--- config.mk ---
export PLATFORM = asap7
export DESIGN_NAME = fetch_sequencer
export DESIGN_NICKNAME = d
export VERILOG_FILES = /design/src/rtl/fetch_sequencer.sv
export SDC_FILE = /design/constraint.sdc
export NUM_CORES = 1
export LEC_CHECK = 0
export BUFFER_PORTS_ARGS = -buffer_cell BUFx2_ASAP7_75t_R
export CAP_MARGIN = 20
export CELL_PAD_IN_SITES_DETAIL_PLACEMENT = 2
export CELL_PAD_IN_SITES_GLOBAL_PLACEMENT = 2
export CORE_UTILIZATION = 31
export CORNER = BC
export CTS_BUF_LIST = BUFx8_ASAP7_75t_R
export CTS_CLUSTER_DIAMETER = 50
export DETAILED_ROUTE_END_ITERATION = 16
export GPL_TIMING_DRIVEN = 0
export PLACE_DENSITY_LB_ADDON = 0.08
export SLEW_MARGIN = 20
export SYNTH_ARGS = -nofsm -noshare
export SYNTH_HDL_FRONTEND = slang
export SYNTH_SLANG_ARGS = --single-unit
--- constraint.sdc ---
# times in ps, capacitances in fF
create_clock -name clk -period 210 [get_ports clk]
set_clock_uncertainty 15 [all_clocks]
set_input_delay 42 -clock clk [delete_from_list [all_inputs] [get_ports clk]]
set_output_delay 42 -clock clk [all_outputs]
set_load 3 [all_outputs]
--- src/rtl/fetch_sequencer.sv ---
// Fetch-stage PC control sequencer: RET/RTI two-word pop, interrupt entry
// (drain, two-word PC push, ISR jump), hazard stalls and jump/branch redirects.
// Optional build macro FETCH_SEQ_PERF_EN adds a stall_cnt performance counter.
module fetch_sequencer #(
    parameter int unsigned DRAIN = 2,
    parameter int unsigned W     = 16
) (
    input  logic           clk,
    input  logic           rst,
    input  logic           stall_hz,
    input  logic           jmp_D,
    input  logic           ret_D,
    input  logic           rti_D,
    input  logic           branch_E,
    input  logic           intr,
    input  logic           pop_valid,
    input  logic           push_ack,
    input  logic [2*W-1:0] pc,
    output logic           pc_enb,
    output logic           flush,
    output logic           branch,
    output logic [1:0]     jump_sel,
    output logic [1:0]     pop_l_h,
    output logic           push_req,
    output logic [W-1:0]   push_data,
    output logic           intr_ack,
    output logic           in_isr,
`ifdef FETCH_SEQ_PERF_EN
    output logic [31:0]    stall_cnt,
`endif
    output logic           busy
);

    typedef enum logic [2:0] {
        StRun, StPopH, StPopL, StRetGo, StDrain, StPushL, StPushH, StIntGo
    } state_e;

    state_e         state_q, state_d;
    logic           pending_q, pending_d;
    logic           in_isr_q, in_isr_d;
    logic           rti_q, rti_d;
    logic [2:0]     cnt_q, cnt_d;
    logic [2*W-1:0] save_q, save_d;

    // Next-state and Mealy outputs; outputs are forced to defaults while rst is high.
    always_comb begin
        state_d   = state_q;
        in_isr_d  = in_isr_q;
        rti_d     = rti_q;
        cnt_d     = cnt_q;
        save_d    = save_q;
        pc_enb    = 1'b1;
        flush     = 1'b0;
        branch    = 1'b0;
        jump_sel  = 2'b00;
        pop_l_h   = 2'b00;
        push_req  = 1'b0;
        push_data = '0;
        intr_ack  = 1'b0;
        unique case (state_q)
            StRun: begin
                if (branch_E) begin
                    branch = 1'b1;
                end else if (pending_q && !in_isr_q) begin
                    flush   = 1'b1;
                    pc_enb  = 1'b0;
                    save_d  = pc;
                    cnt_d   = 3'd0;
                    state_d = StDrain;
                end else if (ret_D || rti_D) begin
                    flush   = 1'b1;
                    pc_enb  = 1'b0;
                    rti_d   = rti_D;
                    state_d = StPopH;
                end else if (jmp_D) begin
                    jump_sel = 2'b01;
                    flush    = 1'b1;
                end else if (stall_hz) begin
                    pc_enb = 1'b0;
                end
            end
            StPopH: begin
                flush  = 1'b1;
                pc_enb = 1'b0;
                if (pop_valid) begin
                    pop_l_h = 2'b10;
                    state_d = StPopL;
                end
            end
            StPopL: begin
                flush  = 1'b1;
                pc_enb = 1'b0;
                if (pop_valid) begin
                    pop_l_h = 2'b11;
                    state_d = StRetGo;
                end
            end
            StRetGo: begin
                jump_sel = 2'b11;
                flush    = 1'b1;
                if (rti_q) in_isr_d = 1'b0;
                state_d  = StRun;
            end
            StDrain: begin
                flush  = 1'b1;
                pc_enb = 1'b0;
                cnt_d  = cnt_q + 3'd1;
                if (cnt_q == 3'(DRAIN - 1)) state_d = StPushL;
            end
            StPushL: begin
                push_req  = 1'b1;
                push_data = save_q[W-1:0];
                flush     = 1'b1;
                pc_enb    = 1'b0;
                if (push_ack) state_d = StPushH;
            end
            StPushH: begin
                push_req  = 1'b1;
                push_data = save_q[2*W-1:W];
                flush     = 1'b1;
                pc_enb    = 1'b0;
                if (push_ack) state_d = StIntGo;
            end
            StIntGo: begin
                jump_sel = 2'b10;
                flush    = 1'b1;
                intr_ack = 1'b1;
                in_isr_d = 1'b1;
                state_d  = StRun;
            end
            default: state_d = StRun;
        endcase
        // Ack wins over a coincident request so a held level cannot re-arm immediately.
        pending_d = intr_ack ? 1'b0 : (pending_q | intr);
        if (rst) begin
            pc_enb    = 1'b1;
            flush     = 1'b0;
            branch    = 1'b0;
            jump_sel  = 2'b00;
            pop_l_h   = 2'b00;
            push_req  = 1'b0;
            push_data = '0;
            intr_ack  = 1'b0;
        end
    end

    // State registers with synchronous reset.
    always_ff @(posedge clk) begin
        if (rst) begin
            state_q   <= StRun;
            pending_q <= 1'b0;
            in_isr_q  <= 1'b0;
            rti_q     <= 1'b0;
            cnt_q     <= 3'd0;
            save_q    <= '0;
        end else begin
            state_q   <= state_d;
            pending_q <= pending_d;
            in_isr_q  <= in_isr_d;
            rti_q     <= rti_d;
            cnt_q     <= cnt_d;
            save_q    <= save_d;
        end
    end

    assign in_isr = in_isr_q;
    assign busy   = (state_q != StRun) && !rst;

`ifdef FETCH_SEQ_PERF_EN
    logic [31:0] stall_cnt_q;

    // Count every cycle the PC is held; wraps naturally at 2^32.
    always_ff @(posedge clk) begin
        if (rst) stall_cnt_q <= 32'd0;
        else if (!pc_enb) stall_cnt_q <= stall_cnt_q + 32'd1;
    end

    assign stall_cnt = stall_cnt_q;
`endif

endmodule

--- asap7_excerpts/config.mk ---
# From asap7/config.mk (excerpt)
# A value set with ?= is a default, which the design's own settings replace.
export DONT_USE_CELLS          = *x1p*_ASAP7* *xp*_ASAP7*
export DONT_USE_CELLS          += SDF* ICG*
export MIN_ROUTING_LAYER       ?= M2
export MIN_CLK_ROUTING_LAYER   ?= M4
export MAX_ROUTING_LAYER       ?= M7
--- asap7_excerpts/tech.lef ---
# From asap7/lef/asap7_tech_1x_201209.lef (excerpt)
LAYER M2
  TYPE ROUTING ;
  DIRECTION HORIZONTAL ;
  WIDTH 0.018 ;
  PITCH 0.045 0.036 ;
END M2
LAYER M3
  TYPE ROUTING ;
  DIRECTION VERTICAL ;
  PITCH 0.036 ;
  WIDTH 0.018 ;
END M3
LAYER M4
  TYPE ROUTING ;
  DIRECTION HORIZONTAL ;
  PITCH 0.048 ;
  WIDTH 0.024 ;
END M4
LAYER M5
  TYPE ROUTING ;
  DIRECTION VERTICAL ;
  PITCH 0.048 ;
  WIDTH 0.024 ;
END M5
LAYER M6
  TYPE ROUTING ;
  DIRECTION HORIZONTAL ;
  PITCH 0.064 ;
  WIDTH 0.032 ;
END M6
LAYER M7
  TYPE ROUTING ;
  DIRECTION VERTICAL ;
  PITCH 0.064 ;
  WIDTH 0.032 ;
  TYPE ROUTING ;
  DIRECTION VERTICAL ;
END M7
# From asap7/lef/asap7sc7p5t_28_R_1x_220121a.lef (excerpt)
SITE asap7sc7p5t
  CLASS CORE ;
  SIZE 0.054 BY 0.270 ;
END asap7sc7p5t
--- asap7_excerpts/setRC.tcl ---
# From asap7/setRC.tcl (excerpt)
# Resistance in kohm and capacitance in fF, per um of wire. Final timing uses extracted values instead.
set_layer_rc -layer M2 -resistance 4.62311E-02 -capacitance 1.84542E-01
set_layer_rc -layer M3 -resistance 3.63251E-02 -capacitance 1.53955E-01
set_layer_rc -layer M4 -resistance 2.03083E-02 -capacitance 1.89434E-01
set_layer_rc -layer M5 -resistance 1.93005E-02 -capacitance 1.71593E-01
set_layer_rc -layer M6 -resistance 1.18619E-02 -capacitance 1.76146E-01
set_layer_rc -layer M7 -resistance 1.25311E-02 -capacitance 1.47030E-01
set_wire_rc -signal -resistance 3.23151E-02 -capacitance 1.73323E-01
set_wire_rc -clock -resistance 5.13971E-02 -capacitance 1.44549E-01
--- asap7_excerpts/cells.lib ---
/* Parts of the Liberty data used for synthesis and timing (excerpt, values as in the source).
   Cells: for some kinds of gate, the type with the most total area after synthesis (run 1). It also
   covers part of the worst setup path after synthesis (run 1). Some of that path's arcs have their
   delay table, in full. Where several tables fit an arc's edges, the slowest sets its delay; tables
   that set no delay on this path are left out. The other tables are samples, cut to their first
   index points. All files have the units and conditions of the first. Everything else is left out.
   */
/* asap7/lib/NLDM/asap7sc7p5t_OA_RVT_FF_nldm_211120.lib.gz */
library (asap7sc7p5t_OA_RVT_FF_nldm_211120) {
  delay_model : table_lookup;
  capacitive_load_unit (1,ff);
  leakage_power_unit : "1pW";
  time_unit : "1ps";
  voltage_unit : "1V";
  input_threshold_pct_fall : 50;
  input_threshold_pct_rise : 50;
  nom_temperature : 0;
  nom_voltage : 0.77;
  output_threshold_pct_fall : 50;
  output_threshold_pct_rise : 50;
  slew_lower_threshold_pct_fall : 10;
  slew_lower_threshold_pct_rise : 10;
  slew_upper_threshold_pct_fall : 90;
  slew_upper_threshold_pct_rise : 90;
  operating_conditions (PVT_0P77V_0C) {
    process : 1;
    temperature : 0;
    voltage : 0.77;
  }
  lu_table_template (delay_template_7x7_x1) {
    variable_1 : input_net_transition;
    variable_2 : total_output_net_capacitance;
  }
  power_lut_template (power_template_7x7_x1) {
    variable_1 : input_transition_time;
    variable_2 : total_output_net_capacitance;
  }
  cell (OA211x2_ASAP7_75t_R) {
    area : 0.11664;
    leakage_power () {
      value : 109.87;
    }
    pin (Y) {
      direction : output;
      function : "(A1 * B * C) + (A2 * B * C)";
      internal_power () {
        related_pin : "C";
        when : "(!A1 * A2 * B)";
        rise_power (power_template_7x7_x1) {
          index_1 ("5, 10");
          index_2 ("1.44, 2.88, 5.76");
          values ( \
            "0.241871, 0.248194, 0.257926", \
            "0.239628, 0.245737, 0.255553" \
          );
        }
      }
    }
    pin (A1) {
      direction : input;
      capacitance : 0.541166;
      rise_capacitance : 0.536639;
      fall_capacitance : 0.541166;
    }
    pin (A2) {
      direction : input;
      capacitance : 0.570419;
      rise_capacitance : 0.570067;
      fall_capacitance : 0.570419;
    }
    pin (B) {
      direction : input;
      capacitance : 0.437017;
      rise_capacitance : 0.437017;
      fall_capacitance : 0.430291;
    }
    pin (C) {
      direction : input;
      capacitance : 0.447261;
      rise_capacitance : 0.447261;
      fall_capacitance : 0.439142;
    }
  }
  cell (OA33x2_ASAP7_75t_R) {
    area : 0.1458;
    pin (Y) {
      direction : output;
      function : "(A1 * B1) + (A1 * B2) + (A1 * B3) + (A2 * B1) + (A2 * B2) + (A2 * B3) + (A3 * B1) + (A3 * B2) + (A3 * B3)";
      timing () {
        related_pin : "B3";
        timing_sense : positive_unate;
        timing_type : combinational;
        when : "(A1 * !A2 * !A3 * !B1 * !B2)";
        cell_fall (delay_template_7x7_x1) {
          index_1 ("5, 10, 20, 40, 80, 160, 320");
          index_2 ("1.44, 2.88, 5.76, 11.52, 23.04, 46.08, 92.16");
          values ( \
            "24.9647, 28.2674, 33.4787, 41.9254, 56.5855, 83.888, 137.438", \
            "26.2167, 29.5015, 34.702, 43.1447, 57.8179, 85.1059, 138.659", \
            "28.7791, 32.0703, 37.2654, 45.7208, 60.3721, 87.6877, 141.238", \
            "34.3708, 37.6704, 42.8736, 51.3678, 66.0219, 93.3549, 146.895", \
            "42.9238, 46.3526, 51.7338, 60.4282, 75.2901, 102.7, 156.247", \
            "55.2091, 58.8462, 64.5318, 73.4384, 88.4962, 116.046, 169.89", \
            "73.3609, 77.3784, 83.5908, 93.083, 108.436, 136.114, 189.852" \
          );
        }
      }
    }
    pin (A1) {
      direction : input;
      capacitance : 0.578531;
      rise_capacitance : 0.577624;
      fall_capacitance : 0.578531;
    }
    pin (A2) {
      direction : input;
      capacitance : 0.549407;
      rise_capacitance : 0.548142;
      fall_capacitance : 0.549407;
    }
    pin (A3) {
      direction : input;
      capacitance : 0.613542;
      rise_capacitance : 0.613542;
      fall_capacitance : 0.606359;
    }
    pin (B1) {
      direction : input;
      capacitance : 0.612837;
      rise_capacitance : 0.605274;
      fall_capacitance : 0.612837;
    }
    pin (B2) {
      direction : input;
      capacitance : 0.593412;
      rise_capacitance : 0.585787;
      fall_capacitance : 0.593412;
    }
    pin (B3) {
      direction : input;
      capacitance : 0.648884;
      rise_capacitance : 0.648884;
      fall_capacitance : 0.648572;
    }
  }
}
/* asap7/lib/NLDM/asap7sc7p5t_SIMPLE_RVT_FF_nldm_211120.lib.gz */
library (asap7sc7p5t_SIMPLE_RVT_FF_nldm_250407) {
  lu_table_template (delay_template_7x7) {
    variable_1 : input_net_transition;
    variable_2 : total_output_net_capacitance;
  }
  cell (NAND2x1_ASAP7_75t_R) {
    area : 0.08748;
    cell_leakage_power : 73.0228;
    leakage_power () {
      value : 73.0228;
    }
    pin (Y) {
      direction : output;
      function : "(!A) + (!B)";
    }
    pin (A) {
      direction : input;
      capacitance : 1.07898;
      rise_capacitance : 1.07898;
      fall_capacitance : 1.04531;
    }
    pin (B) {
      direction : input;
      capacitance : 1.08055;
      rise_capacitance : 1.07894;
      fall_capacitance : 1.08055;
    }
  }
  cell (NOR2x2_ASAP7_75t_R) {
    area : 0.1458;
    pin (Y) {
      direction : output;
      function : "(!A * !B)";
      timing () {
        related_pin : "B";
        timing_sense : negative_unate;
        timing_type : combinational;
        cell_rise (delay_template_7x7) {
          index_1 ("5, 10, 20, 40, 80, 160, 320");
          index_2 ("1.44, 2.88, 5.76, 11.52, 23.04, 46.08, 92.16");
          values ( \
            "6.09016, 8.06951, 11.8775, 19.3542, 34.1921, 63.8194, 123.039", \
            "7.48035, 9.57951, 13.4041, 20.9057, 35.7729, 65.4195, 124.63", \
            "9.25752, 12.0381, 16.54, 24.08, 38.9748, 68.6449, 127.871", \
            "11.6423, 15.2468, 21.14, 30.3126, 45.4381, 75.0007, 134.34", \
            "14.76, 19.5049, 27.2185, 39.2934, 57.8292, 88.1072, 147.358", \
            "18.9692, 25.131, 35.1373, 51.0353, 75.4672, 112.901, 173.518", \
            "24.5708, 32.5985, 45.5831, 66.4232, 98.5469, 147.987, 223.113" \
          );
        }
      }
    }
    pin (A) {
      direction : input;
      capacitance : 2.10831;
      rise_capacitance : 2.03878;
      fall_capacitance : 2.10831;
    }
    pin (B) {
      direction : input;
      capacitance : 2.22658;
      rise_capacitance : 2.22658;
      fall_capacitance : 2.22236;
    }
  }
  cell (OR3x2_ASAP7_75t_R) {
    area : 0.10206;
    pin (Y) {
      direction : output;
      function : "(A) + (B) + (C)";
      timing () {
        related_pin : "C";
        timing_sense : positive_unate;
        timing_type : combinational;
        cell_fall (delay_template_7x7) {
          index_1 ("5, 10, 20, 40, 80, 160, 320");
          index_2 ("1.44, 2.88, 5.76, 11.52, 23.04, 46.08, 92.16");
          values ( \
            "24.4282, 27.352, 32.0677, 39.999, 54.1627, 81.231, 134.858", \
            "25.3237, 28.2422, 32.9567, 40.8896, 55.0685, 82.1443, 135.765", \
            "27.023, 29.9376, 34.6591, 42.5824, 56.7753, 83.8553, 137.487", \
            "29.9781, 32.9546, 37.7433, 45.7129, 59.8987, 86.976, 140.602", \
            "34.5943, 37.6557, 42.5685, 50.7063, 65.0995, 92.2696, 145.905", \
            "42.199, 45.4343, 50.6399, 58.895, 73.4605, 100.756, 154.493", \
            "55.0278, 58.5305, 64.044, 72.8799, 87.8003, 115.302, 169.005" \
          );
        }
      }
    }
    pin (A) {
      direction : input;
      capacitance : 0.654571;
      rise_capacitance : 0.654571;
      fall_capacitance : 0.653536;
    }
    pin (B) {
      direction : input;
      capacitance : 0.613134;
      rise_capacitance : 0.601292;
      fall_capacitance : 0.613134;
    }
    pin (C) {
      direction : input;
      capacitance : 0.643408;
      rise_capacitance : 0.630368;
      fall_capacitance : 0.643408;
    }
  }
}
/* asap7/lib/NLDM/asap7sc7p5t_SEQ_RVT_FF_nldm_220123.lib */
library (asap7sc7p5t_SEQ_RVT_FF_nldm_220123) {
  power_lut_template (passive_power_template_7x1) {
    variable_1 : input_transition_time;
  }
  cell (DFFHQNx1_ASAP7_75t_R) {
    area : 0.2916;
    leakage_power () {
      value : 150.698;
    }
    pin (QN) {
      direction : output;
      function : "IQN";
    }
    pin (CLK) {
      direction : input;
      capacitance : 0.52201;
      rise_capacitance : 0.517449;
      fall_capacitance : 0.52201;
      internal_power () {
        when : "(!D * !QN)";
        fall_power (passive_power_template_7x1) {
          index_1 ("5, 10, 20");
          values ( \
            "0.729938, 0.724046, 0.718802" \
          );
        }
      }
    }
    pin (D) {
      direction : input;
      capacitance : 0.62135;
      rise_capacitance : 0.62135;
      fall_capacitance : 0.619256;
    }
    ff (IQN,IQNN) {
      clocked_on : "CLK";
      next_state : "!D";
    }
  }
}
* Word-level counts from Yosys, hierarchy flattened
Index checks and enable logic that the tools add are counted.
** Storage, ports and cells
- Flip-flop bits (word level) :: 41
- Input port bits :: 42
- Word-level logic and storage cells :: 92
** Operators by class
- Add/sub/neg operators :: 1
- Eq/ne operators :: 17
- Multiplexer cells :: 46
- Bitwise gates (word level) :: 3
- Reductions and logical operators :: 19
** Operators with widths (number)
- $pmux 16 s2 :: 1
- $mux 3 :: 10
- $mux 1 :: 23
- $pmux 3 s7 :: 1
- $mux 16 :: 1
- $ne 2x2->1 const B :: 8
- $eq 3x3->1 const B :: 4
- $mux 2 :: 4
- $reduce_and 7->1 :: 1
- $reduce_or 7->1 :: 1
- $eq 3x1->1 const B :: 2
- $eq 3x2->1 const B :: 2
- $pmux 1 s2 :: 3
- $pmux 2 s3 :: 1
- $pmux 3 s2 :: 1
- $reduce_and 3->1 :: 2
- $reduce_or 2->1 :: 3
- $reduce_or 5->1 :: 1
- $pmux 2 s2 :: 1
- $reduce_and 4->1 :: 1
- $reduce_bool 2->1 :: 2
- $add 3x1->3 const B :: 1
- $logic_not 3->1 :: 1
- $ne 3x3->1 const B :: 1
- 7 further kinds :: 10

* Logic depth before layout (Yosys ltp)
Gate-level depths: netlist (run 1).
- Depth after elaboration :: 7
- Gate-level depth with buffers :: 7

* Least setup slack after synthesis (run 1)
No wires, ideal clock.
- Path kind :: reg2out
- Start :: reg state_q[0]
- End :: out jump_sel[0]
- Data arrival time :: 174.0 ps
- Slack :: -21.0 ps
- Cell stages (with the launch flop) :: 7
- Path through :: DFFHQNx1 -> BUFx6f -> AND3x4 -> OAI21x1 -> OR3x2 -> OA33x2 -> NOR2x2
** On the way
- Cells in the longest elaborated chain, start to end :: 3
- Elaborated cells between the ends (all ways) :: 5
** RTL lines
- from (decl) :: line 38 : state_e state_q, state_d;
- from (signal assigned) :: line 150 : state_q <= StRun;
- from (signal assigned) :: line 157 : state_q <= state_d;
- $eq 3x3->1, or another cell as far along :: line 60 : unique case (state_q)
- $pmux 2 s3 (*) :: line 60
- $mux 2 (*) :: line 135 : if (rst) begin
- to (decl) :: line 22 : output logic [1:0] jump_sel,
Mark *: on every way between the ends. The rest lies on a longest branch, timed or not.

* Worst setup path in the final report (run 1)
Ends and elaborated chain as after synthesis.

* Cells and area after synthesis (run 1), for the excerpt's cell types
** Instances and area
- DFFHQNx1 :: number 41, total area 11.956 um^2
- OA211x2 :: number 35, total area 4.082 um^2
- NAND2x1 :: number 39, total area 3.412 um^2
- NOR2x2 :: number 1, total area 0.146 um^2
- OA33x2 :: number 1, total area 0.146 um^2
- OR3x2 :: number 1, total area 0.102 um^2
- types not in the excerpt (25) :: number 114, total area 11.372 um^2
- all cells :: number 232, total area 31.216 um^2

* Worst setup path after synthesis (run 1), arc by arc
No wires, ideal clock.
** Launch
- Path kind :: reg2out
- Launch clock arrival :: 0.0 ps
** Arc by arc
- DFFHQNx1 :: timing arc CLK -> QN, edge in and out rise -> rise, input slew 0.0 ps, output load 3.49 fF, cell delay 42.9 ps
- BUFx6f :: timing arc A -> Y, edge in and out rise -> rise, input slew 29.3 ps, output load 7.75 fF, cell delay 19.7 ps
- AND3x4 :: timing arc B -> Y, edge in and out rise -> rise, input slew 11.7 ps, output load 4.78 fF, cell delay 23.7 ps
- OAI21x1 :: timing arc B -> Y, edge in and out rise -> fall, input slew 13.9 ps, output load 2.35 fF, cell delay 12.3 ps
- OR3x2 :: timing arc C -> Y, edge in and out fall -> fall, input slew 17.5 ps, output load 5.55 fF, cell delay 33.9 ps
- OA33x2 :: timing arc B3 -> Y, edge in and out fall -> fall, input slew 20.5 ps, output load 2.22 fF, cell delay 30.7 ps
- NOR2x2 :: timing arc B -> Y, edge in and out fall -> rise, input slew 14.2 ps, output load 3.00 fF, cell delay 10.8 ps
** At the end point
- Data arrival time :: 174.0 ps
- Required time :: 153.0 ps
- Slack :: -21.0 ps

==> results.yml, run 1 <==
status:
  status: "finished with violations"
  violations: "setup timing"
die:
  pin_count: 69
  die_h_um: 12.0
  rows: 36
  die_w_um: 12.0
  die_area_um2: 145
  core_area_um2: 97.1
  start_util: 0.321
critical_path:
  required_ps: 153
  worstPathArrival_ps: 204
  rr_startpoint: "state_q[1]"
  r2r_cells: 6
  worst-r2r-setup-slack_ps: 0.7
  regToRegEndpoint: "state_q[0]"
  cp-end-kind: "primary output"
  crit_fanout: 4
  crit_top_cell: "BUFx6f"
  path_cells: "BUFx6f > AND3x4 > OAI21x1 > OR3x2 > OA33x2 > NOR2x2 > BUFx6f"
  slowest_delay_ps: 42
  critPathSlowestCell: "DFFHQNx1"
  critPathKind: "flip-flop to primary output"
  start_kind: "flip-flop"
timing:
  finalMaxSlewViolations: 0
  fin_crit_sh: 1.25
  finalCriticalPeriod_ps: 261
  relSlewSlack: 0.852
  finalHoldViolations: 0
  timing.final.ws_setup_ps: -51.5
  worstMarginPinSlew_ps: 47.4
  rsz0062_at_grt: "true"
  setup_viol: 26
  fin_hold_ws_ps: 6.44
  fmax_mhz: 3820
place:
  dp_hpwl_um: 588
  dpl_worst_slack_ps: -41.4
  io_buffers: 67
  globalplace.congestion: 0.520
global_route:
  grt_usage: 0.0680
  overflow: 0
  grt_first_pass_wirelength_mm: 1.27
  grt_max_degree: 14
  grt_pass1_vias: 2620
drt:
  drc: 0
  vias_per_cell: 6.17
  vias: 2493
  drt-wirelength-per-cell_um: 2.01
  drt-total-wl_um: 813
  firstDrtPassIters: 3
  drt_iter0_drc: 31
  detail-route-antenna-nets: 0
hold_path:
  hp-class: "primary input to flip-flop"
  min_path_cells: 3
  min_from: "rti_D"
  worst_hold_path.endpoint: "rti_q"
logic_synthesis:
  synth_area_um2: 31.2
  ys_seq_elements: 41
  yosys.area_share.simple: 0.255
  synthAdderAreaFrac: 0
  yosys.area.top_type_share: 0.383
  synth.yosys.seq_area_share: 0.383
  synth_comb_area_leader: "compound AO/OA/AOI/OAI gates"
  synthCells: 232
  ys_types: 31
  syn_avg_cell_area_um2: 0.135
  async_reset_ff_frac: 0
  yosysTopAreaCell: "DFFHQNx1"
  synth-warning-count: 1
  synth_compound_area_frac: 0.276
  synth_flop_cell: "DFFHQNx1"
  yosys-top-cells-area: "DFFHQNx1 38%, OA211x2 13%, NAND2x1 11%, OA22x2 7.5%, NOR2x1 6.4%"
  synth_xor_area_frac: 0.00514
  synthesis.nets: 274
power:
  p_leak_nw: 32.8
  power.density_nw_per_um2: 32200
  ir_drop_mv: 6.50
  fin_total_pwr_mw: 1.44
layout:
  final_common_cell: "BUFx2"
  drive_above_1_share: 0.620
  antenna_cells: 0
  nFillCells: 620
  final_cell_mix: "50 x BUFx2, 40 x DFFHQNx1, 38 x NAND2x1, 35 x OA211x2, 34 x BUFx3"
  nets: 373
  area_delta_synth_final_pct: 43.7
cts:
  clk_latency_ps: 37
  cts-root-buf: "BUFx8"
  htree_levels: 2
  cts_tree: "done"
  clkTransAtPathRegs_ps: 13
  cts-buffers-inserted: 5
  clock-sinks: 41
  clockBufferDepth: 2
run:
  maxCapViolCount: 0
-- layout make-up --
class                      instances  area [um2]  area share
inverter                          14       0.656      0.0146
tap                               72        2.10      0.0468
clock buffer                       7        1.22      0.0273
buffer                            18        2.29      0.0510
sequential                        41        12.0       0.267
multi-input combinational        156        17.7       0.394
timing repair buffer              95        8.85       0.197
clock inverter                     1       0.117     0.00260
-- flip-flops by register name, summed over array words and instances, names as in the netlist --
signal	flops
cnt_q	3
pending_q	1
state_q	3
rti_q	1
in_isr	1
save_q	32
-- report_power, final --
group / leakage (nW) / switching (mW) / internal, mW / total, mW
Combinational: 24.9 / 0.332 / 0.412 / 0.744
Sequential: 6.74 / 0.0415 / 0.391 / 0.432
Clock: 1.16 / 0.112 / 0.155 / 0.267
-- critical path: cells and delay by family (launching register included) --
family                 cells  cell delay (ps)
buffers and inverters      2               28
AOI/OAI and AO/OA          2               39
and+or+nand+nor            3               57
DFF                        1               42
-- Yosys cell counts (all sizes together), types with 2 or more instances --
cell type and number:
INV 14, AND2 2, OA21 5, AND4 7
OA211 35, OA22 16, NAND2 39, BUF 21
AND3 5, NOR2 24, OR3 5, DFFHQN 41
AOI21 5, OAI21 2, AO21 2, OR2 2
-- metal layers --
layer  vias to the layer above  track usage  wire length [um]
M6                           0            0                 0
M2                        1344        0.156               358
M4                          36       0.0217                45
M3                          99        0.134               378
M1                        1014            -                 -
M5                           0       0.0199                30
M7                           -            0                 0
-- how the worst max path moves through the flow --
| stage | from | endpoint | slack [ps] | cells past startpoint |
|---|---|---|---|---|
| 2_1_floorplan | state_q[0] | jump_sel[0] | -20 | 6 |
| 3_3_place_gp | state_q[0] | jump_sel[0] | -41 | 7 |
| 3_5_place_dp | state_q[0] | jump_sel[0] | -41 | 7 |
| 4_1_cts | state_q[0] | jump_sel[0] | -53 | 7 |
| 5_1_grt | state_q[0] | jump_sel[0] | -56 | 7 |
| 6_report | state_q[0] | jump_sel[0] | -51 | 7 |
-- timing repair --
item / in CTS / in global routing
setup endpoints to repair: 26 / 58
setup buffers: 15 / 9
endpoints found under the hold margin: 3 / 0
pin swaps: 11 / 13
resized for setup: 70 / 7
hold buffers: 1 / 0
gates cloned: 2 / 1
-- per-stage QoR --
stage	TNS, ps	cells	instance area [um2]	util
final	-954	404	44.9	0.462
after global routing	-1097	404	44.9	0.462
after CTS	-964	395	43.8	0.451
after detailed placement	-402	371	38.8	0.400
after global placement	-377	371	38.8	0.400
after floorplan	-55.3	232	31.8	-
-- logic make-up (layout without fill, tap and decap cells) --
family | after synthesis | count (layout)
AO/OA/AOI/OAI | 69 | 69
flip-flops | 41 | 41
XOR/XNOR | 1 | 1
buffers and inverters | 35 | 135
AND/OR/NAND/NOR | 86 | 86
Power figures use the tool's default switching activity.
==> inputs of run 2 (changes only) <==
Settings changed: CELL_PAD_IN_SITES_DETAIL_PLACEMENT 2 to 0, CELL_PAD_IN_SITES_GLOBAL_PLACEMENT 2 to 1, CORE_UTILIZATION 31 to 38.
==> run 2 against run 1 <==
Compared with the run above:
- the run still ends with setup timing unresolved
- sequential share of layout area shrank 1.3 points
- die area down 15%
- count of clock-buffer cells in the layout fell by 1
- final cell count fell by 0.25%
- sequential power is 2% higher
- cell area is 5.1% higher
- non-clock buffer count is 5 higher
- critical path type unchanged
- combinational power rose by 9.7%
- core utilization up 12 points
- global-route usage grew 0.62 points
==> results.yml, run 2 (synthesized netlist as in run 1, its figures left out) <==
status:
  status: "finished with violations"
  violations: "setup timing"
drt:
  drt_iter0_drc: 47
  vias_per_cell: 6.36
  drt-total-wl_um: 754
  detail-route-antenna-nets: 0
  m3_wirelength_um: 339
  m2Wirelength_um: 319
  m4_length_um: 61
  drt-wirelength-per-cell_um: 1.87
  firstDrtPassIters: 3
  drc: 0
  vias: 2563
hold_path:
  min_path_cells: 3
  hp-class: "primary input to flip-flop"
  min_from: "rti_D"
  worst_hold_path.endpoint: "rti_q"
cts:
  clock-sinks: 41
  clockBufferDepth: 2
  clkTransAtPathRegs_ps: 13
  cts_tree: "done"
  cts-buffers-inserted: 5
  htree_levels: 2
  clk_latency_ps: 37
  cts-root-buf: "BUFx8"
global_route:
  grt_usage: 0.0742
  grt_pass1_vias: 2429
  grt_max_degree: 14
  overflow: 0
  grt_first_pass_wirelength_mm: 1.16
critical_path:
  required_ps: 153
  cp-end-kind: "primary output"
  crit_top_cell: "BUFx6f"
  slowest_delay_ps: 42
  crit_fanout: 3
  worstPathArrival_ps: 204
  r2r_cells: 8
  rr_startpoint: "state_q[1]"
  start_kind: "flip-flop"
  critPathSlowestCell: "DFFHQNx1"
  cp_top_family: "simple AND/OR/NAND/NOR gates"
  critPathKind: "flip-flop to primary output"
  cp_num_buf_inv: 3
  regToRegEndpoint: "save_q[25]"
  path_cells: "BUFx6f > AND3x4 > OAI21x1 > OR3x2 > BUFx6f > OA211x2 > BUFx6f"
  worst-r2r-setup-slack_ps: -0.4
die:
  start_util: 0.389
  die_h_um: 11.1
  pin_count: 69
  die_w_um: 11.1
  rows: 33
  core_area_um2: 80.4
  die_area_um2: 122
timing:
  rsz0062_at_grt: "true"
  fmax_mhz: 3840
  finalMaxSlewViolations: 0
  relSlewSlack: 0.861
  fin_crit_sh: 1.24
  setup_viol: 27
  timing.final.ws_setup_ps: -50.8
  finalHoldViolations: 0
  finalCriticalPeriod_ps: 261
  worstMarginPinSlew_ps: 44.5
layout:
  final_cell_mix: "48 x BUFx2, 40 x DFFHQNx1, 35 x OA211x2, 33 x BUFx6f, 30 x BUFx3"
  reg_top3: "save_q x32, cnt_q x3, state_q x3"
  drive_above_1_share: 0.688
  largest_reg_flops: 32
  final_common_cell: "BUFx2"
  area_delta_synth_final_pct: 51.0
  final_core_util: 0.587
  nets: 378
  regMostFlops: "save_q"
  antenna_cells: 0
run:
  maxCapViolCount: 0
place:
  globalplace.congestion: 0.535
  dpl_worst_slack_ps: -41.0
  io_buffers: 67
  dp_hpwl_um: 526
power:
  power.density_nw_per_um2: 31800
  ir_drop_mv: 6.70
  p_leak_nw: 36.4
run 2: changes by cell type in the layout (fill, tap and decap cells not counted), moves of 2 or more:
cell and delta:
AND2x2 +2, AND2x4 -2, BUFx12f +3, BUFx2 -2
BUFx3 -4, BUFx6f +9, NAND2x1 -20, NAND2x2 +20
run 2: worst max path at each step:
stage | start | endpoint | slack [ps] | depth (start not counted)
2_1_floorplan | state_q[0] | jump_sel[0] | -20 | 6
3_3_place_gp | state_q[0] | jump_sel[0] | -41 | 7
3_5_place_dp | state_q[0] | jump_sel[0] | -41 | 7
4_1_cts | state_q[0] | flush | -51 | 7
5_1_grt | state_q[0] | flush | -56 | 7
6_report | state_q[0] | flush | -51 | 7
run 2: through the flow:
| stage | area [um2] | power (mW) | setup TNS [ps] | instances | hold slack (ps) |
|---|---|---|---|---|---|
| 2_1_floorplan | 31.8 | 0.883 | -55.3 | 232 | 29.2 |
| 3_3_place_gp | 38.6 | 0.966 | -384 | 365 | 30.7 |
| 3_5_place_dp | 38.6 | 0.966 | -394 | 365 | 30.9 |
| 4_1_cts | 43.6 | 1.35 | -928 | 390 | 6.02 |
| 5_1_grt | 47.2 | 1.55 | -1149 | 403 | 6.24 |
| 6_report | 47.2 | 1.50 | -928 | 403 | 6.30 |
run 2: power by group:
| group | total [mW] | internal [mW] | switching, mW | leakage [nW] |
|---|---|---|---|---|
| Clock | 0.243 | 0.135 | 0.109 | 1.03 |
| Sequential | 0.440 | 0.391 | 0.0486 | 6.74 |
| Combinational | 0.816 | 0.462 | 0.353 | 28.7 |
run 2: area by class of cell:
type | count | area [um2]
inverter | 14 | 0.656
multi-input combinational | 156 | 18.8
tap | 66 | 1.92
sequential | 41 | 12.0
buffer | 19 | 2.70
fill | 453 | 33.2
timing repair buffer | 99 | 9.93
clock inverter | 2 | 0.160
clock buffer | 6 | 1.05
run 2: per-layer routing:
layer	global-route usage	vias up	part of all wire
M2	0.182	1371	0.42
M1	-	1024	-
M6	0	0	0
M7	0	-	0
M5	0.0256	0	0.044
M4	0.0302	40	0.081
M3	0.128	128	0.45
run 2: what timing repair did:
item | CTS | global route
setup endpoints to repair | 26 | 59
endpoints found under the hold margin | 2 | 0
pin swaps | 9 | 21
gates resized for setup | 67 | 49
hold buffers | 2 | 0
setup buffers | 16 | 9
gates cloned | 1 | 5
run 2: tightest hold or removal path: cells and delay by family:
family	cells	cell delay, ps
buffers and inverters	1	12
AO/OA/AOI/OAI	1	7
AND/OR/NAND/NOR	1	9
==> inputs of run 3 (changes only) <==
Settings changed: CORE_ASPECT_RATIO set to 0.9.
==> run 3 against run 2 <==
Compared with the run above:
- the run still ends with setup timing unresolved
- via count increased by 1.6%
- non-clock buffer count rose by 3
- flip-flop and latch count is the same
- combinational power rose by 3.1%
- sequential power is essentially flat
- die area about the same
- highest routed layer unchanged
- maximum frequency down 1.3%
- first-iteration DRC count is 11% lower
- clock power shrank 3%
- routed wire length grew 3.1%
==> results.yml, run 3 (synthesized netlist as in run 1, its figures left out) <==
critical_path:
  start_kind: "flip-flop"
  critPathLaunch: "state_q[0]"
  crit_top_cell: "BUFx6f"
  path_cells: "BUFx6f > AND3x4 > OAI21x1 > OR3x2 > OA33x2 > NOR2x2 > BUFx6f"
  cp-end-kind: "primary output"
  critPathSlowestCell: "DFFHQNx1"
  critPathKind: "flip-flop to primary output"
  slowest_delay_ps: 41
  rr_startpoint: "state_q[1]"
  required_ps: 153
  cp_num_buf_inv: 2
  cp_top_family: "simple AND/OR/NAND/NOR gates"
  crit_fanout: 3
  worstPathArrival_ps: 207
timing:
  rsz0062_at_grt: "true"
  finalMaxSlewViolations: 0
  finalHoldViolations: 0
  relSlewSlack: 0.854
  worstMarginPinSlew_ps: 46.6
  finalSetupTns_ps: -1194
  timing.final.ws_setup_ps: -54.1
  fin_crit_sh: 1.26
  finalCriticalPeriod_ps: 264
  fmax_mhz: 3790
  setup_viol: 54
hold_path:
  min_from: "rti_D"
  hp-class: "primary input to flip-flop"
drt:
  detail-route-antenna-nets: 0
  drt-wirelength-per-cell_um: 1.93
  drt_iter0_drc: 42
  drc: 0
  vias: 2605
  firstDrtPassIters: 2
  drt-total-wl_um: 777
  vias_per_cell: 6.48
power:
  p_comb_frac: 0.556
  p_int_mw: 0.999
  power.density_nw_per_um2: 31800
  clockPowerShare: 0.156
  power_frac_seq: 0.289
  ir_drop_mv: 7.64
  p_switching_mw: 0.515
  p_leak_nw: 37.6
  switching_share: 0.340
layout:
  fin_area_um2: 47.6
  antenna_cells: 0
  final-seq-area_um2: 12.0
  nFillCells: 445
  reg_top3: "save_q x32, cnt_q x3, state_q x3"
  nets: 381
  drive_above_1_share: 0.688
  area_delta_synth_final_pct: 52.6
  multiInputGateArea_um2: 18.8
  final_common_cell: "BUFx2"
  regMostFlops: "save_q"
  largest_reg_flops: 32
  final_cell_mix: "48 x BUFx2, 40 x DFFHQNx1, 35 x OA211x2, 32 x BUFx6f, 32 x BUFx3"
  final_core_util: 0.599
status:
  status: "finished with violations"
  violations: "setup timing"
place:
  io_buffers: 67
  placed_area_um2: 38.5
  dp_hpwl_um: 515
  dpl_worst_slack_ps: -41.4
  globalplace.congestion: 0.530
cts:
  clkTransAtPathRegs_ps: 13
  cts-root-buf: "BUFx8"
  htree_levels: 2
  clk_latency_ps: 37
  clock-sinks: 41
  cts-buffers-inserted: 5
  clockBufferDepth: 2
  cts_tree: "done"
die:
  die_w_um: 11.6
  start_util: 0.392
  core_area_um2: 79.5
  die_area_um2: 122
  pin_count: 69
  rows: 31
  die_h_um: 10.6
global_route:
  grt_pass1_vias: 2499
  grt_first_pass_wirelength_mm: 1.22
  grt_usage: 0.0775
  overflow: 0
  grt_max_degree: 13
run:
  maxCapViolCount: 0
==> run 3: layout make-up <==
class                      count  share of cell area
buffer                        19              0.0560
clock buffer                   6              0.0220
clock inverter                 2             0.00245
inverter                      14              0.0144
multi-input combinational    156               0.395
sequential                    41               0.251
tap                           62              0.0380
timing repair buffer         102               0.221
==> run 3: per-layer routing <==
| layer | up-vias | wire, um | GRT usage |
|---|---|---|---|
| M1 | 1030 | - | - |
| M7 | - | 0 | 0 |
| M3 | 133 | 335 | 0.135 |
| M4 | 43 | 62 | 0.0282 |
| M5 | 0 | 35 | 0.0265 |
| M6 | 0 | 0 | 0 |
| M2 | 1399 | 343 | 0.191 |
==> run 3: power groups by stage <==
stage          Clock (mW)  Combinational, mW  Sequential [mW]
2_1_floorplan           0              0.446            0.437
3_3_place_gp            0              0.528            0.440
3_5_place_dp            0              0.526            0.441
4_1_cts             0.238              0.697            0.428
5_1_grt             0.246              0.874            0.440
6_report            0.236              0.841            0.437
==> run 3: tightest hold or removal path, cell delays in order <==
cell and delay (ps):
BUFx2 12, NAND2x1 9, AOI21x1 7
==> run 3: final timing paths <==
path	cells past startpoint	slack [ps]	endpoint
max reg2reg	9	-5	save_q[28]
min	3	7	rti_q
max	7	-54	jump_sel[0]
min reg2reg	2	31	rti_q
==> run 3: repair_timing <==
| action | 4_1_cts | 5_1_grt |
|---|---|---|
| hold buffers | 2 | 0 |
| resized for setup | 73 | 54 |
| gates cloned | 1 | 4 |
| endpoints found under the hold margin | 2 | 0 |
| pin swaps | 14 | 30 |
| setup endpoints to repair | 25 | 59 |
| setup buffers | 19 | 12 |
==> run 3: metrics by stage <==
step,hold slack (ps),power (mW),instances
global route,6.55,1.56,402
finish,6.69,1.51,402
detailed placement,31.0,0.967,361
floorplan,29.2,0.883,232
CTS,6.20,1.36,389
global placement,30.5,0.969,361
